### src/rtl/fifo_arb_pkg.sv
// Shared types and constants for the FIFO write-side arbiter and its priority picker.
package fifo_arb_pkg;

    typedef enum logic {
        IDLE = 1'b0,
        LOCK = 1'b1
    } arb_state_t;

    localparam int PKT_CNT_W = 16;

    // Keeps tag fields at least one bit wide even for tiny requester counts.
    function automatic int clog2_min1(input int n);
        return (n <= 2) ? 1 : $clog2(n);
    endfunction

endpackage

### src/rtl/rr_priority_picker.sv
// Combinational round-robin picker: first set bit of req starting at prio, wrapping at N_REQ.
module rr_priority_picker
    import fifo_arb_pkg::*;
#(
    parameter int N_REQ = 4,
    localparam int ID_W = clog2_min1(N_REQ)
) (
    input  logic [N_REQ-1:0] req,
    input  logic [ID_W-1:0]  prio,
    output logic [ID_W-1:0]  sel,
    output logic             any
);

    int idx;

    // Scan from the farthest offset down so the nearest hit to prio wins.
    always_comb begin
        sel = '0;
        any = 1'b0;
        idx = 0;
        for (int k = N_REQ - 1; k >= 0; k--) begin
            idx = int'(prio) + k;
            if (idx >= N_REQ) begin
                idx = idx - N_REQ;
            end
            if (req[idx]) begin
                sel = ID_W'(idx);
                any = 1'b1;
            end
        end
    end

endmodule

### src/rtl/fifo_wr_arbiter.sv
// Packet-locking round-robin arbiter sharing one FIFO write port among N_REQ requesters.
//   state | meaning
//   IDLE  | no packet open, grant follows round-robin pick from prio
//   LOCK  | packet open, grant pinned to lock_id until its last word
module fifo_wr_arbiter
    import fifo_arb_pkg::*;
#(
    parameter int N_REQ = 4,
    parameter int WIDTH = 8,
    localparam int ID_W = clog2_min1(N_REQ)
) (
    input  logic                     clk,
    input  logic                     rst,
    input  logic [N_REQ-1:0]         req_valid,
    input  logic [N_REQ*WIDTH-1:0]   req_data,
    input  logic [N_REQ-1:0]         req_last,
    output logic [N_REQ-1:0]         req_ready,
    output logic                     fifo_wr_en,
    output logic [ID_W+WIDTH-1:0]    fifo_wr_data,
    input  logic                     fifo_full,
    output logic [ID_W-1:0]          grant_id,
    output logic                     locked,
    output logic [PKT_CNT_W-1:0]     pkt_count
);

    arb_state_t           state_q, state_d;
    logic [ID_W-1:0]      prio_q, prio_d;
    logic [ID_W-1:0]      lock_id_q, lock_id_d;
    logic [PKT_CNT_W-1:0] pkt_count_q, pkt_count_d;

    logic [ID_W-1:0] pick_sel;
    logic            pick_any;
    logic [ID_W-1:0] sel;
    logic            sel_valid;
    logic            acc;

    rr_priority_picker #(.N_REQ(N_REQ)) u_picker (
        .req  (req_valid),
        .prio (prio_q),
        .sel  (pick_sel),
        .any  (pick_any)
    );

    always_ff @(posedge clk or posedge rst) begin
        if (rst) begin
            state_q     <= IDLE;
            prio_q      <= '0;
            lock_id_q   <= '0;
            pkt_count_q <= '0;
        end else begin
            state_q     <= state_d;
            prio_q      <= prio_d;
            lock_id_q   <= lock_id_d;
            pkt_count_q <= pkt_count_d;
        end
    end

    always_comb begin
        state_d     = state_q;
        prio_d      = prio_q;
        lock_id_d   = lock_id_q;
        pkt_count_d = pkt_count_q;
        req_ready   = '0;

        if (state_q == LOCK) begin
            sel       = lock_id_q;
            sel_valid = req_valid[lock_id_q];
        end else begin
            sel       = pick_sel;
            sel_valid = pick_any;
        end

        // Full is folded into the accept so a stalled FIFO can never be overrun.
        acc = sel_valid && !fifo_full;
        if (acc) begin
            req_ready[sel] = 1'b1;
        end

        if (acc && req_last[sel]) begin
            state_d     = IDLE;
            pkt_count_d = pkt_count_q + PKT_CNT_W'(1);
            if (int'(sel) == N_REQ - 1) begin
                prio_d = '0;
            end else begin
                prio_d = sel + ID_W'(1);
            end
        end else if (acc && state_q == IDLE) begin
            state_d   = LOCK;
            lock_id_d = sel;
        end
    end

    assign fifo_wr_en   = acc;
    assign fifo_wr_data = {sel, req_data[sel*WIDTH +: WIDTH]};
    assign grant_id     = sel;
    assign locked       = (state_q == LOCK);
    assign pkt_count    = pkt_count_q;

endmodule

### config.mk
export PLATFORM = asap7
export DESIGN_NAME = fifo_wr_arbiter
export DESIGN_NICKNAME = d
export VERILOG_FILES = /design/src/rtl/fifo_arb_pkg.sv /design/src/rtl/rr_priority_picker.sv /design/src/rtl/fifo_wr_arbiter.sv
export SDC_FILE = /design/constraint.sdc
export NUM_CORES = 1
export LEC_CHECK = 0
export BUFFER_PORTS_ARGS = -buffer_cell BUFx2_ASAP7_75t_R
export CAP_MARGIN = 20
export CORE_MARGIN = 2
export CORE_UTILIZATION = 46
export CORNER = TC
export CTS_BUF_LIST = BUFx8_ASAP7_75t_R
export DETAILED_ROUTE_END_ITERATION = 8
export PLACE_DENSITY_LB_ADDON = 0.15
export SYNTH_ARGS = -nofsm -noshare
export SYNTH_HDL_FRONTEND = slang
export SYNTH_HIERARCHICAL = 1
export SYNTH_MINIMUM_KEEP_SIZE = 0
export SYNTH_SLANG_ARGS = --single-unit
export TNS_END_PERCENT = 10
### constraint.sdc
# times in ps, capacitances in fF
create_clock -name clk -period 362 [get_ports clk]
set_input_delay 18.1 -clock clk [delete_from_list [all_inputs] [get_ports clk]]
set_output_delay 18.1 -clock clk [all_outputs]
set_load 3 [all_outputs]
Word-level counts from Yosys, hierarchy flattened
Index checks and enable logic that the tools add are counted.
- bits in registers: 21
- memories: 0
- logic and storage cells: 71
- bits of input ports: 43
- bits in writable memories: 0
- latch bits: 0
- bits in read-only memories: 0
- mux-type cells: 36
- eq/ne operators: 1
- add/sub/neg operators: 9
- shift operators: 1
- multipliers: 0
- div/mod/pow operators: 0
- bitwise logic cells: 2
- reductions and logical operators: 7
- order comparisons: 11
- operator list (cell ; number):
    less-than comparator 32 x 4 -> 1 bit (second input constant) ; 4
    2-to-1 mux 32 bit ; 4
    greater-or-equal comparator 32 x 4 -> 1 bit (second input constant) ; 3
    subtractor 32 x 4 -> 32 bit (second input constant) ; 3
    variable part select 32 x 6 -> 8 bit ; 1
    2-to-1 mux 1 bit ; 18
    adder 16 x 1 -> 16 bit (second input constant) ; 1
    binary-select mux 1 bit (select 2 bit) ; 6
    2-to-1 mux 2 bit ; 6
    adder 2 x 2 -> 3 bit (second input constant) ; 2
    less-than comparator 2 x 3 -> 1 bit (second input constant) ; 2
    logical AND 1 bit ; 4
    2-to-1 mux 4 bit ; 1
    subtractor 2 x 3 -> 4 bit (second input constant) ; 1
    adder 2 x 1 -> 3 bit (second input constant) ; 1
    greater-or-equal comparator 2 x 3 -> 1 bit (second input constant) ; 1
    adder 2 x 1 -> 2 bit (second input constant) ; 1
    demux 1 bit (select 2 bit) ; 1
    == test 2 x 1 -> 1 bit (second input constant) ; 1
    greater-or-equal comparator 2 x 1 -> 1 bit (second input constant) ; 1
    inverter 1 bit ; 2
    AND reduction 2 bit ; 1
    nonzero test 2 bit ; 1
    logical NOT 1 bit ; 1

Logic depth before layout (Yosys ltp)
Gate-level depths: netlist (run 1).
- depth after elaboration: 16
- gate-level depth with buffers: 13

Cells and area by module
Netlist (run 1), hierarchy kept.
- modules (own cells, without submodules) (module ; area an instance (µm²) ; times used ; sequential area each (µm²) ; cells an instance):
    fifo_wr_arbiter ; 22.730 ; 1 ; 7.961 ; 177
    rr_priority_picker ; 1.385 ; 1 ; 0.000 ; 15

Worst setup path after synthesis (run 1)
OpenSTA, ideal clock, no wires.
- kind: register to register
- start: reg prio_q[1]
- end: reg pkt_count_q[2], in the netlist pkt_count[2]
- cell stages (with the launch flop): 13
- slack: -7.0 ps
- required time: 333.7 ps
- library setup time: 28.3 ps
- arrival time: 340.7 ps
- path through: DFFASRHQNx1 > INVx1 > BUFx6f > OAI21x1 > AO32x1 > AOI21x1 > NAND2x1 > AND2x2 > INVx1 > AO211x2 > AND3x1 > AND3x1 > XNOR2x1
- cells in the longest elaborated chain, start to end: 14
- elaborated cells between the ends (all ways): 41
- those cells by class: add/sub: 7; order compare: 4; mux: 28; reduce/logical: 2
- ends and longest elaborated chain (what ; RTL line ; RTL):
    start, declared ; fifo_wr_arbiter.sv:27 ; logic [ID_W-1:0] prio_q, prio_d;
    start signal, assigned ; fifo_wr_arbiter.sv:52 ; prio_q <= prio_d;
    adder 2 x 2 -> 3 bit ; rr_priority_picker.sv:22 ; idx = int'(prio) + k;
    subtractor 32 x 4 -> 32 bit or greater-or-equal comparator 32 x 4 -> 1 bit (tied branches) ; rr_priority_picker.sv:24, rr_priority_picker.sv:23 ;
    2-to-1 mux 32 bit ; rr_priority_picker.sv:23 ; if (idx >= N_REQ) begin
    binary-select mux 1 bit (select 2 bit) ; rr_priority_picker.sv:26 ; if (req[idx]) begin
    2-to-1 mux 1 bit (not written as such) (2 in series) ; rr_priority_picker.sv:26 ;
    2-to-1 mux 2 bit (3 in series) ; rr_priority_picker.sv:26 ;
    2-to-1 mux 2 bit * ; rr_priority_picker.sv:26 ;
    named net pick_sel[0] ; fifo_wr_arbiter.sv:31 ; logic [ID_W-1:0] pick_sel;
    2-to-1 mux 2 bit * ; fifo_wr_arbiter.sv:65 ; if (state_q == LOCK) begin
    binary-select mux 1 bit (select 2 bit) * ; fifo_wr_arbiter.sv:79 ; if (acc && req_last[sel]) begin
    2-to-1 mux 1 bit (not written as such) * ; fifo_wr_arbiter.sv:79 ;
    logical AND 1 bit * ; fifo_wr_arbiter.sv:79 ;
    end signal, assigned ; fifo_wr_arbiter.sv:54 ; pkt_count_q <= pkt_count_d;
    end, declared ; fifo_wr_arbiter.sv:29 ; logic [PKT_CNT_W-1:0] pkt_count_q, pkt_count_d;
Mark *: on every way through the listed nets, which the timed path passes. The rest lies on a longest branch. The select of a mux whose other input is x is not followed.
A chain may end at the register's enable or synchronous reset.

Final worst setup path (run 1)
- start: reg prio_q[0]
- end: out fifo_wr_data[2]
- cells in the longest elaborated chain, start to end: 12
- elaborated cells between the ends (all ways): 33
- those cells by class: add/sub: 7; order compare: 4; shift: 1; mux: 21
- ends and longest elaborated chain (what ; RTL line ; RTL):
    adder 2 x 2 -> 3 bit ; rr_priority_picker.sv:22 ;
    subtractor 32 x 4 -> 32 bit or greater-or-equal comparator 32 x 4 -> 1 bit (tied branches) ; rr_priority_picker.sv:24, rr_priority_picker.sv:23 ;
    2-to-1 mux 32 bit ; rr_priority_picker.sv:23 ;
    binary-select mux 1 bit (select 2 bit) ; rr_priority_picker.sv:26 ;
    2-to-1 mux 1 bit (not written as such) (2 in series) ; rr_priority_picker.sv:26 ;
    2-to-1 mux 2 bit (3 in series) ; rr_priority_picker.sv:26 ;
    2-to-1 mux 2 bit * ; rr_priority_picker.sv:26 ;
    named net pick_sel[1] ; fifo_wr_arbiter.sv:31 ;
    2-to-1 mux 2 bit * ; fifo_wr_arbiter.sv:65 ;
    variable part select 32 x 6 -> 8 bit * ; fifo_wr_arbiter.sv:94 ; assign fifo_wr_data = {sel, req_data[sel*WIDTH +: WIDTH]};
    end, declared ; fifo_wr_arbiter.sv:19 ; output logic [ID_W+WIDTH-1:0] fifo_wr_data,
Marks and branches as above.

==> impl_metrics.csv, run 1 <==
group,metric,value,unit
die,die_h,11.2,µm
final_layout,diodes,0,
cts,clk_pin_slew,16,ps
sta,fin_crit,387,ps
cts,cts_inserted_buffers,3,
setup_path,critPathRequiredTime,344,ps
drt,routed_via_density,5.74,
global_routing,grt_pass1_wl,934,µm
die,die_w,11.2,µm
sta,hold_ws,13.2,ps
sta,slew_headroom,46.6,%
drt,drc,0,
setup_path,slowest_stage,"DFFASRHQNx1",
logic_synthesis,seq_area_frac_synth,33.0,%
final_layout,fin_util,66.6,%
cts,root_buffer,"BUFx8",
logic_synthesis,synth.most_common_cell,"AND2x2",
setup_path,path_max_fanout,5,
sta,hold_viol,0,
pwr,pwr_density_cell,19000,nW/µm²
setup_path,cp_cell_sequence,"INVx2 -> INVx2 -> OR3x1 -> OA211x2 -> AOI21x1 -> AOI21x1 -> BUFx3 -> AND2x2 -> AO21x1 -> AND2x2 -> AO21x1 -> BUFx3",
placement,place.gp.congestion,0.578,
global_routing,grt_overflow,0,
setup_path,start_kind,"flop",
drt,firstDrtPassIters,2,
logic_synthesis,syn_inst,192,
sta,worst_clock_skew,1.48,ps
pwr,leakage,25.3,nW
drt,wirelength,599,µm
hold_path,hp-class,"primary input to asynchronous set/reset pin",
global_routing,grt_pass1_vias,1928,
placement,place_ws,0.134,ps
logic_synthesis,synth.area.top_cells,"DFFASRHQNx1, AND2x2, AO21x1, XNOR2x1, INVx1",
setup_path,max_stage_delay,61,ps
sta,timing.final.crit_share,107,%
global_routing,grt_max_degree,22,
sta,setup-violations-final,9,
logic_synthesis,synth.distinct_cells,26,
drt,drt_iter0_drc,17,
setup_path,critPathKind,"flop to output port",
sta,tightestPinTransition,171,ps
sta,final_max_slew_viol_count,0,
status,outcome,"finished with violations",
job,maxCapViolations,0,
placement,place.detailed.hpwl,500,µm
logic_synthesis,synth_commonest_cells,"AND2x2, INVx1, AO21x1, DFFASRHQNx1, AND3x1",
final_layout,syn2layout_area_growth,39.2,%
global_routing,grt_usage,5.75,%
sta,layout_setup_ws,-24.5,ps
cts,clock_sinks,21,
sta,rsz0062_at_grt,"true",
die,start_util,47.8,%
setup_path,cp_data_arrival_time,368,ps
logic_synthesis,ys.warnings.count,33,
final_layout,fin_area,33.6,µm²
sta,timing.fmax,2.59,GHz
logic_synthesis,yosys_register_bits,21,
logic_synthesis,syn_area,24.1,µm²
sta,fin_tns_setup,-194,ps
logic_synthesis,synthFlopType,"DFFASRHQNx1",
logic_synthesis,async_flop_share,100,%
logic_synthesis,netlist.area_leader.share,33.0,%
die,die-area,126,µm²
setup_path,crit_family,"compound AO/OA/AOI/OAI gates",
status,violations,"setup timing",
cts,clk_latency,45,ps
die,io_pins,77,
drt,drtAntennaViolNets,0,
cts,cts_tree,"built",
logic_synthesis,synth_area_per_cell,0.126,µm²
logic_synthesis,synth_top_cell_by_area,"DFFASRHQNx1",
drt,vias,2013,
final_layout,drive_gt1_share,50.8,%
die,row_count,26,
final_layout,nNetsFinal,343,
cts,h-tree-depth,1,
die,core_area,50.4,µm²
placement,placed_cell_area,32.2,µm²
pwr,ir_worst_vdd,0.00434,V
cts,cts_max_path_buffers,2,
setup_path,cp-end-kind,"output port",
drt,wl_per_cell,1.71,µm
setup_path,crit_buf_inv,4,
placement,io_buffers,76,
## report_power, final
group / internal, W / leakage [nW] / switching [W] / total, W
registers: 0.0000955 / 3.70 / 0.0000242 / 0.000120
clock network: 0.0000289 / 0.767 / 0.0000216 / 0.0000505
logic: 0.000233 / 20.9 / 0.000234 / 0.000467
## worst register-to-register path, delay by kind of cell (launching register included)
kind / cells / stage delay, ps
compound gates: 4 / 107
flops: 1 / 61
xor+xnor: 1 / 23
simple gates: 3 / 106
buf+inv: 3 / 52
## sequential cells by signal (all words and copies together), names as in the netlist
signal,count
lock_id_q,2
locked,1
pkt_count,16
prio_q,2
## layout make-up
cell class                      instances  area (µm²)
Clock buffer                            3       0.525
Clock inverter                          1      0.0583
Fill cell                             301        16.8
Inverter                               29        1.41
Multi-Input combinational cell        130        13.9
Sequential cell                        21        7.96
Tap cell                               52        1.52
Tie cell                               21       0.919
Timing Repair Buffer                   94        7.30
## cell families after synthesis
family | share of synthesized area (%)
other | 0.181
AO/OA/AOI/OAI | 20.0
flip-flops | 33.0
buffers and inverters | 9.79
XOR/XNOR | 9.79
AND/OR/NAND/NOR | 27.3
## metal layers
| metal | vias up | global-route usage (%) | wire, µm | share of wire [%] |
|---|---|---|---|---|
| M1 | 811 | - | - | - |
| M2 | 1033 | 10.3 | 196 | 33 |
| M3 | 130 | 10.6 | 267 | 45 |
| M4 | 39 | 5.16 | 101 | 17 |
| M5 | 0 | 2.44 | 34 | 5.7 |
| M6 | 0 | 0 | 0 | 0 |
| M7 | - | 0 | 0 | 0 |
## cells in the final DEF (no fill, tap or decap), types with 2 or more instances in the layout
master,netlist,routed
AND2x2,29,27
AND2x4,0,2
AND3x1,11,10
AO211x2,2,2
AO21x1,27,27
AOI21x1,5,5
BUFx2,8,71
BUFx3,0,21
BUFx6f,3,2
BUFx8,0,3
DFFASRHQNx1,21,21
INVx1,28,23
INVx2,0,6
NAND2x1,6,6
NOR2x1,4,4
OA211x2,2,2
OA21x2,4,4
OAI21x1,4,4
OR2x2,2,2
OR3x1,6,6
OR4x1,7,7
OR5x1,3,3
TIEHIx1,1,21
XNOR2x1,8,8
XNOR2x2,6,6
## metrics by stage
| stage | power (W) | instances |
|---|---|---|
| finish | 0.000637 | 351 |
| detailed placement | 0.000558 | 342 |
| global route | 0.000661 | 351 |
| global placement | 0.000556 | 342 |
| floorplan | 0.000455 | 212 |
| CTS | 0.000636 | 350 |
## what timing repair did
action	in CTS	in global routing
gates cloned	2	0
setup endpoints to repair	11	25
hold buffers	0	0
endpoints found under the hold margin	0	0
setup buffers	2	1
pin swaps	7	10
resized for setup	16	3
## path summary, 6_finish.rpt
kind	slack (ps)	startpoint	endpoint	cells after the start
max in group asynchronous	320	rst	pkt_count[0]	2
hold / removal	13	rst	pkt_count[14]	2
hold reg to reg	66	pkt_count[15]	pkt_count[15]	2
setup reg to reg	-4	prio_q[0]	pkt_count[8]	11
min in group clk	23	fifo_full	locked	4
setup / recovery	-25	prio_q[0]	fifo_wr_data[2]	12
Power figures use the tool's default switching activity.
==> run 2: changes to the inputs <==
- CAP_MARGIN: 20 -> unset
- GPL_TIMING_DRIVEN: unset -> 0
==> run 2 against run 1 <==
  * The flow still finishes with violations (setup timing)
  * Critical endpoint is now fifo_wr_data[3]
  * Worst setup slack worse by 0.65 ps
  * Critical path depth stayed put
  * Register-to-register slack worse by 6 ps
  * Die area stayed put
  * Non-clock buffer count is 1 lower
  * Clock power is 1% higher
  * Worst hold slack better by 0.81 ps
  * Via count hardly changed
==> impl_metrics.csv, run 2 (synthesized netlist as in run 1, its figures left out) <==
group,metric,value,unit
final_layout,layout_common_cells,"BUFx2, AND2x2, AO21x1, INVx1",
setup_path,slowest_stage,"DFFASRHQNx1",
sta,tightestPinTransition,175,ps
job,maxCapViolations,0,
cts,clock_sinks,21,
cts,cts_inserted_buffers,3,
drt,drtAntennaViolNets,0,
placement,place_ws,-14.2,ps
drt,firstDrtPassIters,2,
pwr,leakage,25.8,nW
cts,clk_pin_slew,16,ps
final_layout,nNetsFinal,342,
global_routing,grt_pass1_vias,1991,
drt,drt_iter0_drc,25,
status,violations,"setup timing",
sta,slew_headroom,45.4,%
die,core_area,50.4,µm²
pwr,power,0.000651,W
die,die_h,11.2,µm
sta,timing.final.crit_share,107,%
hold_path,hp-class,"primary input to asynchronous set/reset pin",
global_routing,grt_overflow,0,
sta,final_max_slew_viol_count,0,
final_layout,diodes,0,
sta,layout_setup_ws,-25.2,ps
sta,timing.fmax,2.58,GHz
status,outcome,"finished with violations",
cts,clk_latency,45,ps
cts,cts_max_path_buffers,2,
final_layout,mostFrequentLayoutCell,"BUFx2",
setup_path,cp-end-kind,"output port",
sta,worst_clock_skew,2.40,ps
placement,place.gp.congestion,0.563,
setup_path,start_kind,"flop",
die,die_w,11.2,µm
cts,h-tree-depth,1,
cts,cts_tree,"built",
drt,vias,2015,
final_layout,instances_no_fill,350,
setup_path,max_stage_delay,60,ps
pwr,pwr_density_cell,19300,nW/µm²
placement,io_buffers,76,
die,die-area,126,µm²
sta,fin_tns_setup,-224,ps
drt,drc,0,
setup_path,path_max_fanout,5,
final_layout,largest_reg_flops,16,
setup_path,rrSetupSlack,-10,ps
placement,place.detailed.hpwl,502,µm
sta,fin_crit,387,ps
global_routing,grt_max_degree,22,
setup_path,critPathRequiredTime,344,ps
setup_path,r2r.worst_path.cells,12,
global_routing,grt_usage,5.78,%
drt,wirelength,597,µm
setup_path,cp_data_arrival_time,369,ps
sta,setup-violations-final,15,
sta,hold_viol,0,
setup_path,critPathKind,"flop to output port",
setup_path,cp_cell_sequence,"INVx2 -> INVx2 -> OR3x1 -> OA211x2 -> AOI21x1 -> AOI21x1 -> BUFx3 -> AND2x2 -> AO21x1 -> AND2x2 -> AO21x1 -> BUFx3",
sta,rsz0062_at_grt,"true",
global_routing,grt_pass1_wl,952,µm
die,start_util,47.8,%
cts,root_buffer,"BUFx8",
placement,dp.cells,340,
die,row_count,26,
final_layout,drive_gt1_share,50.7,%
final_layout,syn2layout_area_growth,40.1,%
drt,wl_per_cell,1.71,µm
die,io_pins,77,
pwr,ir_worst_vdd,0.00382,V
cts,cts_hold_buf,0,
drt,routed_via_density,5.76,
-- run 2: final timing paths --
| path | start | to |
|---|---|---|
| max | prio_q[0] | fifo_wr_data[3] |
| min | rst | pkt_count[15] |
| max reg2reg | prio_q[1] | pkt_count[2] |
| min reg2reg | pkt_count[2] | pkt_count[2] |
| max in group asynchronous | rst | prio_q[1] |
| min in group clk | fifo_full | locked |
-- run 2: stage by stage --
stage	hold slack, ps	area [µm²]	util [%]
after CTS	15.8	33.6	66.7
after detailed placement	65.3	32.1	63.6
after global routing	16.8	33.8	67.0
after global placement	64.7	32.1	63.6
after floorplan	38.7	25.0	-
final	14.0	33.8	67.0
-- run 2: timing repair --
action / in CTS / in global routing
setup buffers: 4 / 2
setup endpoints to repair: 22 / 31
pin swaps: 9 / 3
gates resized for setup: 23 / 5
gates cloned: 1 / 0
-- run 2: final cells by class --
type	count	area, µm²
Fill cell	293	16.6
Multi-Input combinational cell	130	13.8
Sequential cell	21	7.96
Timing Repair Buffer	83	6.37
Tap cell	52	1.52
Inverter	29	1.41
Buffer	10	1.21
Tie cell	21	0.919
Clock buffer	3	0.525
Clock inverter	1	0.0583
-- run 2: where the power goes --
group | total, W | switching [W] | leakage (nW) | internal [W]
Clock | 0.0000510 | 0.0000220 | 0.767 | 0.0000290
Sequential | 0.000119 | 0.0000236 | 3.70 | 0.0000955
Combinational | 0.000481 | 0.000235 | 21.3 | 0.000246
Total | 0.000651 | 0.000281 | 25.8 | 0.000370
-- run 2: worst max-delay path, delay by kind of cell, from the launching register on --
kind	cells	cell delay, ps
AO/OA/AOI/OAI	5	119
buffers and inverters	4	75
AND/OR/NAND/NOR	3	67
flip-flops	1	60
-- run 2: routing by layer --
layer	wire, µm	share of wire (%)	GRT usage [%]	vias to the layer above
M1	-	-	-	805
M2	203	34	10.8	1042
M3	256	43	10.3	132
M4	104	17	5.61	34
M5	33	5.5	2.01	2
M6	0	0	0	0
M7	0	0	0	-
==> run 3: changes to the inputs <==
- PLACE_DENSITY: unset -> 0.84
- PLACE_DENSITY_LB_ADDON: 0.15 -> unset
- RECOVER_POWER: unset -> 25
==> run 3 against run 2 <==
  * The run still ends with setup timing unresolved
  * Maximum frequency increased by 0.19%
  * Clock power decreased by 2%
  * First-iteration DRC count increased to 2.8 times the previous value
  * Critical path type unchanged
  * Critical endpoint unchanged
==> impl_metrics.csv, run 3 (synthesized netlist as in run 1, its figures left out) <==
group,metric,value,unit
final_layout,drive_gt1_share,50.5,%
placement,io_buffers,76,
drt,drtAntennaViolNets,0,
status,outcome,"finished with violations",
pwr,netSwitchingFraction,43.5,%
setup_path,path_max_fanout,5,
setup_path,rr_startpoint,"prio_q[1]",
die,core_area,50.4,µm²
setup_path,rrSetupSlack,-10,ps
global_routing,top_usage_layer,"M3",
cts,clk_latency,45,ps
setup_path,r2r-end,"pkt_count[2]",
global_routing,use_m3,12.4,%
final_layout,layout_common_cells,"BUFx2, AO21x1, AND2x2, INVx1",
setup_path,r2r.worst_path.cells,12,
global_routing,grt_pass1_wl,971,µm
hold_path,hp-class,"primary input to asynchronous set/reset pin",
die,die_w,11.2,µm
pwr,p_sw,0.000285,W
drt,vias,2103,
cts,cts_tree,"built",
placement,place.gp.congestion,0.527,
sta,setup-violations-final,14,
sta,worst_clock_skew,1.56,ps
sta,slew_headroom,44.4,%
die,row_count,26,
cts,h-tree-depth,1,
setup_path,start_kind,"flop",
die,die-area,126,µm²
drt,drc,0,
die,start_util,47.8,%
pwr,leakage,26.0,nW
drt,wl_per_cell,1.79,µm
final_layout,n_fill_cell,274,
final_layout,largest_reg_flops,16,
drt,wirelength,625,µm
pwr,ir_worst_vdd,0.00389,V
global_routing,grt_pass1_vias,1984,
drt,drt_iter0_drc,70,
cts,clk_pin_slew,15,ps
cts,cts_max_path_buffers,2,
placement,place_ws,-14.7,ps
die,io_pins,77,
placement,place.detailed.hpwl,507,µm
global_routing,grt_use_m4,2.57,%
cts,root_buffer,"BUFx8",
pwr,clock_power_share,7.6,%
pwr,pwr_density_cell,19400,nW/µm²
cts,cts_inserted_buffers,3,
sta,rsz0062_at_grt,"true",
cts,clock_sinks,21,
sta,layout_setup_ws,-24.4,ps
sta,final_max_slew_viol_count,0,
pwr,intPower,0.000371,W
global_routing,m2_usage,11.0,%
setup_path,cp-end-kind,"output port",
drt,routed_via_density,6.03,
sta,hold_viol,0,
pwr,seq_power_share,18.2,%
sta,fin_crit,386,ps
sta,tightestPinTransition,178,ps
global_routing,grt_max_degree,22,
job,maxCapViolations,0,
global_routing,grt_overflow,0,
sta,timing.fmax,2.59,GHz
pwr,pwr-share-comb,74.2,%
sta,timing.final.crit_share,107,%
setup_path,cp_data_arrival_time,368,ps
setup_path,critPathRequiredTime,344,ps
sta,fin_tns_setup,-188,ps
cts,cts_hold_buf,0,
status,violations,"setup timing",
setup_path,critPathKind,"flop to output port",
die,die_h,11.2,µm
final_layout,nNetsFinal,341,
final_layout,syn2layout_area_growth,40.7,%
final_layout,diodes,0,
final_layout,mostFrequentLayoutCell,"BUFx2",
drt,firstDrtPassIters,3,
global_routing,grt_usage,5.92,%
==> run 3: cell types whose count changed in the layout (fill, tap and decap cells not counted) <==
| cell | change |
|---|---|
| BUFx4f | -1 |
| INVx1 | +1 |
| NOR2x1 | -1 |
| NOR2x2 | +1 |
| BUFx3 | -4 |
| INVx2 | -1 |
| AND2x2 | -2 |
| AND2x4 | +2 |
| BUFx2 | +2 |
| BUFx6f | +2 |
==> run 3: repair_timing <==
action	in CTS	in global routing
pin swaps	9	6
setup buffers	5	0
gates cloned	1	0
gates resized for setup	21	8
setup endpoints to repair	20	28
==> run 3: worst max-delay path, cell delays in order (launching register included) <==
cell         delay [ps]
DFFASRHQNx1          59
INVx2                12
INVx2                 9
BUFx3                18
OAI21x1               8
OA211x2              39
AOI21x1              15
AOI21x1              24
BUFx3                32
AND2x2               22
AO21x1               22
AND2x2               20
AO21x1               22
BUFx3                21
==> run 3: routing by layer <==
layer / vias up / routed length [µm]
M1: 805 / -
M5: 0 / 63
M6: 0 / 0
M7: - / 0
M3: 155 / 314
M4: 61 / 60
M2: 1082 / 186
==> run 3: layout make-up <==
cell class                      count  area, µm²  area share, %
Multi-Input combinational cell    130       14.0           41.3
Sequential cell                    21       7.96           23.5
Timing Repair Buffer               82       6.31           18.6
Tap cell                           52       1.52           4.47
Inverter                           29       1.41           4.17
Buffer                             10       1.24           3.65
Tie cell                           21      0.919           2.71
Clock buffer                        3      0.525           1.55
Clock inverter                      1     0.0437          0.129
==> run 3: stage by stage <==
step,instances,util (%),hold WS (ps),instance area (µm²),power [W]
after detailed placement,340,63.6,64.9,32.1,0.000556
after global routing,349,67.3,17.0,33.9,0.000683
after CTS,349,66.6,15.4,33.6,0.000644
after global placement,340,63.6,64.4,32.1,0.000552
final,349,67.3,12.0,33.9,0.000657
after floorplan,212,-,38.7,25.0,0.000455
==> run 3: how the worst max path moves through the flow <==
stage	start	endpoint	slack [ps]	cells after the start
global route	prio_q[0]	fifo_wr_data[3]	-35	13
finish	prio_q[0]	fifo_wr_data[3]	-24	13
floorplan	prio_q[1]	pkt_count[2]	3	12
global placement	prio_q[1]	pkt_count[2]	-12	12
CTS	prio_q[0]	fifo_wr_data[3]	-22	12
detailed placement	prio_q[1]	pkt_count[2]	-15	12
==> run 3: power by group through the flow <==
stage                     registers [W]  logic (W)  clock network, W
after floorplan                0.000117   0.000339                 0
after global placement         0.000119   0.000433                 0
after detailed placement       0.000120   0.000436                 0
after CTS                      0.000119   0.000474         0.0000507
after global routing           0.000121   0.000508         0.0000533
final                          0.000119   0.000487         0.0000501
